Note: the PDK is modified. The flow below ran on IHP SG13G2 with a modified .lib file, in which the cells' delays, pin capacitances and power were randomly rescaled. The results are therefore not those of the original IHP SG13G2. The other PDK files (.lef, .gds, wire RC) are unchanged.

## config.mk

```make
export PLATFORM = ihp-sg13g2
export DESIGN_NAME = pia_bus_arbiter
export DESIGN_NICKNAME = d
export VERILOG_FILES = /design/src/rtl/pia_bus_pkg.sv /design/src/rtl/pia_bus_arbiter.sv
export SDC_FILE = /design/constraint.sdc
export NUM_CORES = 1
export LEC_CHECK = 0
export BUFFER_PORTS_ARGS = -buffer_cell sg13g2_buf_2
export CORE_ASPECT_RATIO = 0.75
export CORE_MARGIN = 17
export CORE_UTILIZATION = 25
export DETAILED_ROUTE_END_ITERATION = 6
export LIB_FILES = /design/modified/sg13g2_stdcell_typ_1p20V_25C.lib
export SLEW_MARGIN = 10
export SYNTH_ARGS = -nofsm -noshare
export SYNTH_HDL_FRONTEND = slang
export SYNTH_SLANG_ARGS = --single-unit
export TNS_END_PERCENT = 1
```

## constraint.sdc

```tcl
create_clock -name I_CLK -period 2 [get_ports I_CLK]
set_clock_uncertainty 0.05 [all_clocks]
set_input_delay 0.3 -clock I_CLK [delete_from_list [all_inputs] [get_ports I_CLK]]
set_output_delay 0.3 -clock I_CLK [all_outputs]
set_load 0.05 [all_outputs]
```

## src/rtl/pia_bus_pkg.sv

```systemverilog
// Shared types and constants for the 8255 PIA bus arbiter.
package pia_bus_pkg;

  typedef enum logic [1:0] {
    IDLE   = 2'd0,
    SETUP  = 2'd1,
    STROBE = 2'd2,
    HOLD   = 2'd3
  } state_t;

  localparam logic [7:0] CTRL_RESET      = 8'h9B;
  localparam logic [1:0] CTRL_ADDR       = 2'b11;
  localparam int         STB_LEN_DEFAULT = 2;

  // A mode-set word is a control-register write with D[7] set; bit set/reset words are not.
  function automatic logic is_mode_set(input logic we, input logic [1:0] a, input logic [7:0] d);
    return we && (a == CTRL_ADDR) && d[7];
  endfunction

endpackage

```

## src/rtl/pia_bus_arbiter.sv

```systemverilog
// Two-requester round-robin arbiter sequencing SETUP/STROBE/HOLD accesses to an 8255 PIA.
module pia_bus_arbiter
  import pia_bus_pkg::*;
#(
  parameter int STB_LEN = STB_LEN_DEFAULT
) (
  input  logic       I_CLK,
  input  logic       I_RESET,
  input  logic       I_REQ0,
  input  logic       I_REQ1,
  input  logic       I_WE0,
  input  logic       I_WE1,
  input  logic [1:0] I_A0,
  input  logic [1:0] I_A1,
  input  logic [7:0] I_D0,
  input  logic [7:0] I_D1,
  output logic       O_ACK0,
  output logic       O_ACK1,
  output logic [7:0] O_Q0,
  output logic [7:0] O_Q1,
  output logic       O_PIA_CS,
  output logic       O_PIA_WR,
  output logic       O_PIA_RD,
  output logic [1:0] O_PIA_A,
  output logic [7:0] O_PIA_D,
  input  logic [7:0] I_PIA_Q,
  output logic       O_BUSY,
  output logic [7:0] O_CTRL
);

  localparam logic [3:0] STB_LOAD = 4'(STB_LEN - 1);

  state_t     state_r, state_s;
  logic [3:0] cnt_r, cnt_s;
  logic       ptr_r, ptr_s;
  logic       gnt_r, gnt_s;
  logic       we_r, we_s;
  logic [1:0] a_r, a_s;
  logic [7:0] d_r, d_s;
  logic [7:0] q0_r, q0_s;
  logic [7:0] q1_r, q1_s;
  logic [7:0] ctrl_r, ctrl_s;
  logic       cs_r, cs_s;
  logic       wr_r, wr_s;
  logic       rd_r, rd_s;
  logic       ack0_r, ack0_s;
  logic       ack1_r, ack1_s;
  logic       busy_r, busy_s;
  logic       pick_s;

  // Round-robin picker: on a tie the requester not granted last wins.
  always_comb begin
    pick_s = 1'b0;
    if (I_REQ0 && I_REQ1) begin
      pick_s = ~ptr_r;
    end else if (I_REQ1) begin
      pick_s = 1'b1;
    end else begin
      pick_s = 1'b0;
    end
  end

  // Next-state, latch and registered-output logic.
  always_comb begin
    state_s = state_r;
    cnt_s   = cnt_r;
    ptr_s   = ptr_r;
    gnt_s   = gnt_r;
    we_s    = we_r;
    a_s     = a_r;
    d_s     = d_r;
    q0_s    = q0_r;
    q1_s    = q1_r;
    ctrl_s  = ctrl_r;
    case (state_r)
      IDLE: begin
        if (I_REQ0 || I_REQ1) begin
          gnt_s   = pick_s;
          ptr_s   = pick_s;
          we_s    = pick_s ? I_WE1 : I_WE0;
          a_s     = pick_s ? I_A1 : I_A0;
          d_s     = pick_s ? I_D1 : I_D0;
          state_s = SETUP;
        end else begin
          state_s = IDLE;
        end
      end
      SETUP: begin
        cnt_s   = STB_LOAD;
        state_s = STROBE;
      end
      STROBE: begin
        if (cnt_r == 4'd0) begin
          state_s = HOLD;
          if (!we_r && gnt_r) begin
            q1_s = I_PIA_Q;
          end else if (!we_r) begin
            q0_s = I_PIA_Q;
          end else begin
            q0_s = q0_r;
          end
          if (is_mode_set(we_r, a_r, d_r)) begin
            ctrl_s = d_r;
          end else begin
            ctrl_s = ctrl_r;
          end
        end else begin
          cnt_s = cnt_r - 4'd1;
        end
      end
      HOLD: begin
        state_s = IDLE;
      end
      default: begin
        state_s = IDLE;
      end
    endcase
    // Strobes and ACK are registered copies of what the next state implies.
    cs_s   = (state_s != IDLE);
    busy_s = (state_s != IDLE);
    wr_s   = (state_s == STROBE) && we_s;
    rd_s   = (state_s == STROBE) && !we_s;
    ack0_s = (state_s == HOLD) && !gnt_s;
    ack1_s = (state_s == HOLD) && gnt_s;
  end

  // State and output registers with synchronous reset.
  always_ff @(posedge I_CLK) begin
    if (I_RESET) begin
      state_r <= IDLE;
      cnt_r   <= 4'd0;
      ptr_r   <= 1'b1;
      gnt_r   <= 1'b0;
      we_r    <= 1'b0;
      a_r     <= 2'd0;
      d_r     <= 8'h00;
      q0_r    <= 8'h00;
      q1_r    <= 8'h00;
      ctrl_r  <= CTRL_RESET;
      cs_r    <= 1'b0;
      wr_r    <= 1'b0;
      rd_r    <= 1'b0;
      ack0_r  <= 1'b0;
      ack1_r  <= 1'b0;
      busy_r  <= 1'b0;
    end else begin
      state_r <= state_s;
      cnt_r   <= cnt_s;
      ptr_r   <= ptr_s;
      gnt_r   <= gnt_s;
      we_r    <= we_s;
      a_r     <= a_s;
      d_r     <= d_s;
      q0_r    <= q0_s;
      q1_r    <= q1_s;
      ctrl_r  <= ctrl_s;
      cs_r    <= cs_s;
      wr_r    <= wr_s;
      rd_r    <= rd_s;
      ack0_r  <= ack0_s;
      ack1_r  <= ack1_s;
      busy_r  <= busy_s;
    end
  end

  assign O_ACK0   = ack0_r;
  assign O_ACK1   = ack1_r;
  assign O_Q0     = q0_r;
  assign O_Q1     = q1_r;
  assign O_PIA_CS = cs_r;
  assign O_PIA_WR = wr_r;
  assign O_PIA_RD = rd_r;
  assign O_PIA_A  = a_r;
  assign O_PIA_D  = d_r;
  assign O_BUSY   = busy_r;
  assign O_CTRL   = ctrl_r;

endmodule

```

## ihp-sg13g2_excerpts/config.mk

```make
# From ihp-sg13g2/config.mk (excerpt)
# A value set with ?= is a default, which the design's own settings replace.
export DONT_USE_CELLS += \
sg13g2_lgcp_1 \
sg13g2_sighold \
sg13g2_slgcp_1 \
sg13g2_dfrbp_2
export CORE_MARGIN ?= 17.5
export PLACE_DENSITY ?= 0.65
export MIN_ROUTING_LAYER    ?= Metal2
export MAX_ROUTING_LAYER    ?= Metal5
```

## ihp-sg13g2_excerpts/tech.lef

```lef
# From ihp-sg13g2/lef/sg13g2_tech.lef (excerpt)
LAYER Metal1
  TYPE ROUTING ;
  DIRECTION HORIZONTAL ;
  PITCH 0.42 ;
  WIDTH 0.16 ;
END Metal1
LAYER Metal2
  TYPE ROUTING ;
  DIRECTION VERTICAL ;
  PITCH 0.48 ;
  WIDTH 0.20 ;
END Metal2
LAYER Metal3
  TYPE ROUTING ;
  DIRECTION HORIZONTAL ;
  PITCH 0.42 ;
  WIDTH 0.20 ;
END Metal3
LAYER Metal4
  TYPE ROUTING ;
  DIRECTION VERTICAL ;
  PITCH 0.48 ;
  WIDTH 0.20 ;
END Metal4
LAYER Metal5
  TYPE ROUTING ;
  DIRECTION HORIZONTAL ;
  PITCH 0.42 ;
  WIDTH 0.20 ;
END Metal5
# From ihp-sg13g2/lef/sg13g2_stdcell.lef (excerpt)
SITE CoreSite
  CLASS CORE ;
  SIZE 0.48 BY 3.78 ;
END CoreSite
```

## ihp-sg13g2_excerpts/setRC.tcl

```tcl
# From ihp-sg13g2/setRC.tcl (excerpt)
# Resistance in kohm and capacitance in pF, per um of wire. Final timing uses extracted values instead.
set_layer_rc -layer Metal2 -resistance 2.53519E-03 -capacitance 1.69121E-04
set_layer_rc -layer Metal3 -resistance 1.54329E-03 -capacitance 1.82832E-04
set_layer_rc -layer Metal4 -resistance 6.31424E-04 -capacitance 1.66454E-04
set_layer_rc -layer Metal5 -resistance 6.84051E-04 -capacitance 8.57431E-05
set_wire_rc -signal -resistance 2.07259E-03 -capacitance 1.73072E-04
set_wire_rc -clock -resistance 2.48603E-03 -capacitance 1.44812E-04
```

## ihp-sg13g2_excerpts/modified/cells.lib

```liberty
/* Modified .lib (not the original IHP SG13G2 values) */
/* Excerpt of the modified library that the flow read. It holds, for a selection of cell families,
   the type with the most instances after synthesis. It also covers part of the worst setup path
   after synthesis. Delay tables are given for some arcs of that path, cut to the rows and columns
   near its slews and loads. The other tables are samples, cut to their first index points. Other
   cells, attributes and tables are omitted. */
/* /design/modified/sg13g2_stdcell_typ_1p20V_25C.lib (modified) */
library (sg13g2_stdcell_typ_1p20V_25C) {
  delay_model : table_lookup;
  capacitive_load_unit (1,pf);
  leakage_power_unit : "1pW";
  time_unit : "1ns";
  voltage_unit : "1V";
  input_threshold_pct_fall : 50;
  input_threshold_pct_rise : 50;
  nom_voltage : 1.2;
  output_threshold_pct_fall : 50;
  output_threshold_pct_rise : 50;
  slew_lower_threshold_pct_fall : 20;
  slew_lower_threshold_pct_rise : 20;
  slew_upper_threshold_pct_fall : 80;
  slew_upper_threshold_pct_rise : 80;
  power_lut_template (POWER_7x7ds1) {
    variable_1 : input_transition_time;
    variable_2 : total_output_net_capacitance;
  }
  lu_table_template (TIMING_DELAY_7x7ds1) {
    variable_1 : input_net_transition;
    variable_2 : total_output_net_capacitance;
  }
  power_lut_template (passive_POWER_7x1ds1) {
    variable_1 : input_transition_time;
  }
  cell (sg13g2_a21oi_1) {
    area : 9.072;
    cell_leakage_power : 228.954;
    pin (Y) {
      direction : "output";
      function : "!((A1*A2)+B1)";
      timing () {
        related_pin : "A1";
        timing_sense : negative_unate;
        timing_type : combinational;
        cell_rise (TIMING_DELAY_7x7ds1) {
          index_1 ("0.0186, 0.0966, 0.174");
          index_2 ("0.001, 0.0234, 0.039");
          values ( \
            "0.0905367, 0.344897, 0.51866", \
            "0.14021, 0.407543, 0.582125", \
            "0.167402, 0.460212, 0.637016" \
          );
        }
      }
      internal_power () {
        related_pin : "B1";
        rise_power (POWER_7x7ds1) {
          index_1 ("0.0186, 0.0966, 0.174");
          index_2 ("0.001, 0.0234, 0.039");
          values ( \
            "0.00288826, 0.00346453, 0.00341137", \
            "0.00281171, 0.00314401, 0.00320587", \
            "0.00301004, 0.00304542, 0.00312206" \
          );
        }
      }
    }
    pin (A1) {
      direction : "input";
      capacitance : 0.00337559;
    }
    pin (A2) {
      direction : "input";
      capacitance : 0.00341543;
    }
    pin (B1) {
      direction : "input";
      capacitance : 0.00322368;
    }
  }
  cell (sg13g2_and2_1) {
    area : 9.072;
    cell_leakage_power : 152.747;
    pin (X) {
      direction : "output";
      function : "(A*B)";
    }
    pin (A) {
      direction : "input";
      capacitance : 0.0030765;
    }
    pin (B) {
      direction : "input";
      capacitance : 0.00306871;
    }
  }
  cell (sg13g2_and4_1) {
    area : 14.5152;
    pin (X) {
      direction : "output";
      function : "(A*B*C*D)";
      timing () {
        related_pin : "C";
        timing_sense : positive_unate;
        timing_type : combinational;
        cell_rise (TIMING_DELAY_7x7ds1) {
          index_1 ("0.174, 0.3294, 0.6408");
          index_2 ("0.001, 0.0234");
          values ( \
            "0.361844, 0.526915", \
            "0.428085, 0.599315", \
            "0.526884, 0.708843" \
          );
        }
      }
    }
    pin (A) {
      direction : "input";
      capacitance : 0.00286742;
    }
    pin (B) {
      direction : "input";
      capacitance : 0.00301991;
    }
    pin (C) {
      direction : "input";
      capacitance : 0.00301434;
    }
    pin (D) {
      direction : "input";
      capacitance : 0.00302397;
    }
  }
  cell (sg13g2_buf_2) {
    area : 9.072;
    cell_leakage_power : 410.292;
    pin (X) {
      direction : "output";
      function : "A";
    }
    pin (A) {
      direction : "input";
      capacitance : 0.00256687;
    }
  }
  cell (sg13g2_buf_8) {
    area : 23.5872;
    pin (X) {
      direction : "output";
      function : "A";
      timing () {
        related_pin : "A";
        timing_sense : positive_unate;
        timing_type : combinational;
        cell_rise (TIMING_DELAY_7x7ds1) {
          index_1 ("0.0966, 0.174");
          index_2 ("0.001, 0.1872, 0.312");
          values ( \
            "0.181736, 0.325328, 0.410141", \
            "0.229455, 0.376857, 0.461487" \
          );
        }
      }
    }
    pin (A) {
      direction : "input";
      capacitance : 0.00839446;
    }
  }
  cell (sg13g2_dfrbpq_1) {
    area : 48.9888;
    cell_leakage_power : 668.776;
    pin (Q) {
      direction : "output";
      function : "IQ";
      timing () {
        related_pin : "CLK";
        timing_sense : non_unate;
        timing_type : rising_edge;
        cell_rise (TIMING_DELAY_7x7ds1) {
          index_1 ("0.0186, 0.0966, 0.174");
          index_2 ("0.039, 0.0648");
          values ( \
            "0.3099, 0.393988", \
            "0.354667, 0.438336", \
            "0.384545, 0.468201" \
          );
        }
      }
    }
    pin (CLK) {
      direction : "input";
      capacitance : 0.00307434;
      internal_power () {
        rise_power (passive_POWER_7x1ds1) {
          index_1 ("0.0186, 0.0966");
          values ( \
            "0.00938978, 0.00906142" \
          );
        }
      }
    }
    pin (D) {
      direction : "input";
      capacitance : 0.00157578;
    }
    pin (RESET_B) {
      direction : "input";
      capacitance : 0.00564619;
    }
    ff (IQ,IQN) {
      clear : "RESET_B'";
      clocked_on : "CLK";
      next_state : "D";
    }
  }
  cell (sg13g2_inv_1) {
    area : 5.4432;
    cell_leakage_power : 97.655;
    pin (Y) {
      direction : "output";
      function : "!(A)";
      timing () {
        related_pin : "A";
        timing_sense : negative_unate;
        timing_type : combinational;
        cell_rise (TIMING_DELAY_7x7ds1) {
          index_1 ("0.0186, 0.0966");
          index_2 ("0.001, 0.0234");
          values ( \
            "0.0322866, 0.133288", \
            "0.0625384, 0.199985" \
          );
        }
      }
    }
    pin (A) {
      direction : "input";
      capacitance : 0.00367034;
    }
  }
  cell (sg13g2_mux2_1) {
    area : 18.144;
    cell_leakage_power : 278.363;
    pin (X) {
      direction : "output";
      function : "(!S*A0)+(S*A1)";
      timing () {
        related_pin : "A0";
        timing_sense : positive_unate;
        timing_type : combinational;
        cell_rise (TIMING_DELAY_7x7ds1) {
          index_1 ("0.0186, 0.0966, 0.174");
          index_2 ("0.001, 0.0234");
          values ( \
            "0.100314, 0.189982", \
            "0.145406, 0.235497", \
            "0.176091, 0.267316" \
          );
        }
      }
    }
    pin (A0) {
      direction : "input";
      capacitance : 0.00264152;
    }
    pin (A1) {
      direction : "input";
      capacitance : 0.00274038;
    }
    pin (S) {
      direction : "input";
      capacitance : 0.00479779;
    }
  }
  cell (sg13g2_nand2_1) {
    area : 7.2576;
    cell_leakage_power : 103.994;
    pin (Y) {
      direction : "output";
      function : "!(A*B)";
      internal_power () {
        related_pin : "B";
        rise_power (POWER_7x7ds1) {
          index_1 ("0.0186, 0.0966, 0.174");
          index_2 ("0.001, 0.0234, 0.039");
          values ( \
            "0.00232096, 0.00249651, 0.00246714", \
            "0.00213945, 0.00233454, 0.00234072", \
            "0.00227787, 0.00226116, 0.00230532" \
          );
        }
      }
    }
    pin (A) {
      direction : "input";
      capacitance : 0.00308795;
    }
    pin (B) {
      direction : "input";
      capacitance : 0.00318659;
    }
  }
  cell (sg13g2_nand3_1) {
    area : 9.072;
    pin (Y) {
      direction : "output";
      function : "!(A*B*C)";
      timing () {
        related_pin : "C";
        timing_sense : negative_unate;
        timing_type : combinational;
        cell_fall (TIMING_DELAY_7x7ds1) {
          index_1 ("0.0966, 0.174");
          index_2 ("0.001, 0.0234, 0.039");
          values ( \
            "0.154181, 0.416199, 0.589975", \
            "0.185794, 0.46534, 0.641406" \
          );
        }
      }
    }
    pin (A) {
      direction : "input";
      capacitance : 0.00308135;
    }
    pin (B) {
      direction : "input";
      capacitance : 0.00322015;
    }
    pin (C) {
      direction : "input";
      capacitance : 0.00318771;
    }
  }
  cell (sg13g2_nor2_1) {
    area : 7.2576;
    cell_leakage_power : 96.1913;
    pin (Y) {
      direction : "output";
      function : "!(A+B)";
      timing () {
        related_pin : "A";
        timing_sense : negative_unate;
        timing_type : combinational;
        cell_rise (TIMING_DELAY_7x7ds1) {
          index_1 ("0.0186, 0.0966");
          index_2 ("0.001, 0.0234");
          values ( \
            "0.0524349, 0.216146", \
            "0.0820133, 0.25505" \
          );
        }
      }
    }
    pin (A) {
      direction : "input";
      capacitance : 0.00434817;
    }
    pin (B) {
      direction : "input";
      capacitance : 0.00417426;
    }
  }
  cell (sg13g2_o21ai_1) {
    area : 9.072;
    cell_leakage_power : 139.304;
    pin (Y) {
      direction : "output";
      function : "!((A1+A2)*B1)";
      timing () {
        related_pin : "A1";
        timing_sense : negative_unate;
        timing_type : combinational;
        cell_rise (TIMING_DELAY_7x7ds1) {
          index_1 ("0.0186, 0.0966, 0.174");
          index_2 ("0.001, 0.0234");
          values ( \
            "0.0828835, 0.277297", \
            "0.118232, 0.31748", \
            "0.141216, 0.351869" \
          );
        }
      }
    }
    pin (A1) {
      direction : "input";
      capacitance : 0.00488875;
    }
    pin (A2) {
      direction : "input";
      capacitance : 0.00484387;
    }
    pin (B1) {
      direction : "input";
      capacitance : 0.00465396;
    }
  }
  cell (sg13g2_or2_1) {
    area : 9.072;
    cell_leakage_power : 166.598;
    pin (X) {
      direction : "output";
      function : "(A+B)";
      timing () {
        related_pin : "A";
        timing_sense : positive_unate;
        timing_type : combinational;
        cell_rise (TIMING_DELAY_7x7ds1) {
          index_1 ("0.0186, 0.0966, 0.174");
          index_2 ("0.001, 0.0234, 0.039");
          values ( \
            "0.071022, 0.15415, 0.208875", \
            "0.117848, 0.201635, 0.256428", \
            "0.148046, 0.232929, 0.287669" \
          );
        }
      }
    }
    pin (A) {
      direction : "input";
      capacitance : 0.00306125;
    }
    pin (B) {
      direction : "input";
      capacitance : 0.00284843;
    }
  }
  cell (sg13g2_tiehi) {
    area : 7.2576;
    cell_leakage_power : 76.6473;
    pin (L_HI) {
      direction : "output";
      function : "1";
    }
  }
}
```

(results with the modified .lib)
Use of the excerpt's cells after synthesis:

Instances and area
* dfrbpq_1: number 48, area 2351.5 um2
* a21oi_1: number 36, area 326.6 um2
* nand2_1: number 30, area 217.7 um2
* o21ai_1: number 14, area 127.0 um2
* and2_1: number 11, area 99.8 um2
* mux2_1: number 8, area 145.2 um2
* nand3_1: number 8, area 72.6 um2
* nor2_1: number 7, area 50.8 um2
* buf_2: number 6, area 54.4 um2
* inv_1: number 6, area 32.7 um2
* buf_8: number 3, area 70.8 um2
* or2_1: number 3, area 27.2 um2
* and4_1: number 2, area 29.0 um2
* tiehi: number 1, area 7.3 um2
* other types (14): number 48, area 513.4 um2
* total: number 231, area 4125.9 um2

Slew, load and delay along the worst setup path after synthesis:

Ideal clock, no wire load.

* kind: register -> register
* launch clock arrival: 0.0000 ns

Arcs
* dfrbpq_1: arc CLK->Q, edges rise->rise, input transition 0.0000 ns, fanout 3, load capacitance 0.0581 pF, cell delay 0.3615 ns, arrival at the output 0.3615 ns
* and4_1: arc C->X, edges rise->rise, input transition 0.2833 ns, fanout 1, load capacitance 0.0031 pF, cell delay 0.4242 ns, arrival at the output 0.7858 ns
* and4_2: arc D->X, edges rise->rise, input transition 0.0894 ns, fanout 6, load capacitance 0.0207 pF, cell delay 0.4615 ns, arrival at the output 1.2472 ns
* buf_8: arc A->X, edges rise->rise, input transition 0.1520 ns, fanout 10, load capacitance 0.0312 pF, cell delay 0.2396 ns, arrival at the output 1.4868 ns
* nand2b_1: arc A_N->Y, edges rise->rise, input transition 0.0678 ns, fanout 1, load capacitance 0.0033 pF, cell delay 0.1486 ns, arrival at the output 1.6355 ns
* nand3_1: arc C->Y, edges rise->fall, input transition 0.1129 ns, fanout 1, load capacitance 0.0016 pF, cell delay 0.1678 ns, arrival at the output 1.8032 ns

* arrival time: 1.8032 ns
* data required time: 1.7575 ns
* slack: -0.0457 ns

(results with the modified .lib)
==> reports/qor.csv <==
metric;value;unit
Layout area overhead;32.94;%
Clock Latency Late Sink;0.39;ns
Max Fclk;520.1;MHz
top_reg_cell synth;dfrbpq_1;
largest family of logic cells by synthesized area;simple AND/OR/NAND/NOR gates;
number of global-route vias before repair;2130;
synthesized area;4126;um2
grt total ovfl;0;
First-pass DRT Iterations;4;
xor and xnor area share after synthesis;0;%
Overall Power;2116;uW
worst path arrival time;2.06;ns
pin slew with the least headroom to its limit;0.3866;ns
initial DRC count;86;
Metal2 GRT Util;10.93;%
CTS tree;built;
period utilisation layout;96.13;%
initial antenna violation count;0;
Max VDD drop;0.002928;V
fin nets;409;
CP Capture Type;register;
core box area;15650;um2
standard-cell rows;28;
Synth Instances;231;
share of cells above drive strength 1;26.58;%
post-synthesis cell type count;28;
Synth area leaders;dfrbpq_1, a21oi_1, nand2_1;
global-route wire length before repair;13.99;mm
antenna-violating nets left;0;
area share of the largest cell type after synthesis;56.99;%
area leader, netlist;dfrbpq_1;
Inserted Diodes;0;
crit path kind;reg -> reg;
top cells by count, synth;dfrbpq_1, a21oi_1, nand2_1, o21ai_1, and2_1;
vias per cell;5.158;
Remaining DRCs;0;
vias;1960;
CTS H-tree depth;3;
maximum clock path buffer count;2;
max-fanout violation count;0;
Taps Inserted;0;
Max Cap Violations;0;
flops & latches, synth;48;
Tot GR Track Use;4.705;%
global routing usage on Metal3;8.171;%
Min-Delay Path Class;in -> reg;
Total Wirelength;8.977;mm
startpoint types;register;
Pleak;0.8954;uW
Initial Utilization;26.37;%
worst rel slew slack;84.58;%
register area share after synthesis;56.99;%
die height;145.3;um
count leader, synth;dfrbpq_1;
Final min period;1.923;ns
die width;182.3;um
Detailed Place HPWL;7.191;mm
largest net degree at the start of global routing;9;
outcome;complete, no violations;
IO Port Bufs;73;
gr busiest metal;Metal2;
Mapped Avg Cell Area;17.86;um2
unrepaired setup endpoints after global routing;true;
YS warnings;1;
final hold violations;0;
die footprint;26490;um2
grt Metal4 use;0;%
DR WL/cell;23.62;um
total negative slack;0;ns
required time of the critical path;2.13;ns
mux cell area share after synthesis;3.518;%
number of buffers created by CTS;9;
# IOs;74;
crit path max fanout;6;
setup violators final;0;
max-slew violation count;0;
Compound-Gate Fraction of Synth Area;12.80;%
simple logic cell fraction of the synthesized area;21.28;%
PwrDens;385.8;nW/um2
Routability Congestion;0.5324;
CTS sink count;48;
Root Buffer;buf_8;
clock slew at reported path FFs;0.07;ns
[per-layer routing]
metal	routed length, um	up-vias
Metal5	0	-
Metal4	23	0
Metal3	4210	14
Metal2	4742	870
Metal1	-	1076
[flip-flops by register name, indices dropped and copies added (netlist names)]
signal	cells
O_CTRL	8
O_PIA_A	2
O_Q0	8
O_PIA_RD	1
O_ACK1	1
we_r	1
O_PIA_D	8
O_ACK0	1
ptr_r	1
O_Q1	8
cnt_r	4
gnt_r	1
state_r	2
O_BUSY	1
O_PIA_WR	1
[report_power, final]
group	internal [uW]	switching (uW)	total, uW
combinational	124	243	367
sequential	1160	41.7	1200
clock	286	261	547
[kinds of logic after synthesis]
group | Yosys count
flops | 48
buf+inv | 22
mux | 8
simple gates | 96
other cells | 1
compound gates | 56
[through the flow]
step	cell area [um2]	hold slack, ns	util, %	instances	setup WS (ns)
after detailed placement	5178	0.3464	33.09	361	0.01700
after floorplan	4473	0.3422	-	278	0.08994
after CTS	5441	0.1948	34.78	377	0.02735
final	5485	0.1845	35.05	380	0.07745
after global routing	5485	0.2031	35.05	380	-0.02741
after global placement	5178	0.3264	33.09	361	0.01814
[layout by cell type, fill, tap and decap left out]
cell type / synthesis / final
buf_2: 6 / 80
a22oi_1: 2 / 2
or3_1: 1 / 1
or2_1: 3 / 3
a21oi_2: 0 / 1
nor2b_2: 1 / 1
and4_2: 1 / 1
mux2_1: 8 / 8
and2_1: 11 / 11
a21oi_1: 36 / 35
nand3_1: 8 / 8
nor2b_1: 2 / 2
dfrbpq_1: 48 / 45
nand2_1: 30 / 30
and4_1: 2 / 2
nor2_1: 7 / 6
nand2b_2: 0 / 1
dfrbpq_2: 0 / 3
nor2_2: 2 / 3
nand2b_1: 10 / 9
and3_1: 10 / 10
nor3_1: 3 / 3
buf_8: 3 / 11
inv_1: 6 / 6
tiehi: 1 / 48
a21o_1: 3 / 3
nand4_1: 5 / 5
a221oi_1: 1 / 1
o21ai_1: 14 / 14
buf_1: 6 / 27
[worst max-delay path, cell delays in order (launching register included)]
cell and delay (ns):
dfrbpq_2 0.26, and4_1 0.33, and4_2 0.50, buf_2 0.27, nand2b_1 0.17, nand3_1 0.15
[final cells by class]
cell class | count | area, um2
clock buffers | 16 | 263.1
flip-flops and latches | 48 | 2357
fillers | 1036 | 10160
inverters | 6 | 32.66
tie cells | 48 | 348.4
repair buffers | 102 | 918.1
multi-input cells | 160 | 1566
[final timing paths]
check	endpoint	start	cells after the start	slack, ns
min reg2reg	O_CTRL[7]$_SDFFE_PP1P_	O_CTRL[7]$_SDFFE_PP1P_	1	0.37
min	we_r$_SDFF_PP0_	I_RESET	2	0.18
max reg2reg	O_CTRL[4]$_SDFFE_PP1P_	O_PIA_A[1]$_SDFFE_PP0P_	5	0.08
max	O_CTRL[4]$_SDFFE_PP1P_	O_PIA_A[1]$_SDFFE_PP0P_	5	0.08
[repair_timing]
action / CTS / global route
pin swaps: 1 / 1
setup buffers: 0 / 3
hold buffers: 0 / 0
cloned: 0 / 0
gates resized for setup: 0 / 6
endpoints found under the setup margin: 1 / 18
Power figures use the tool's default switching activity.
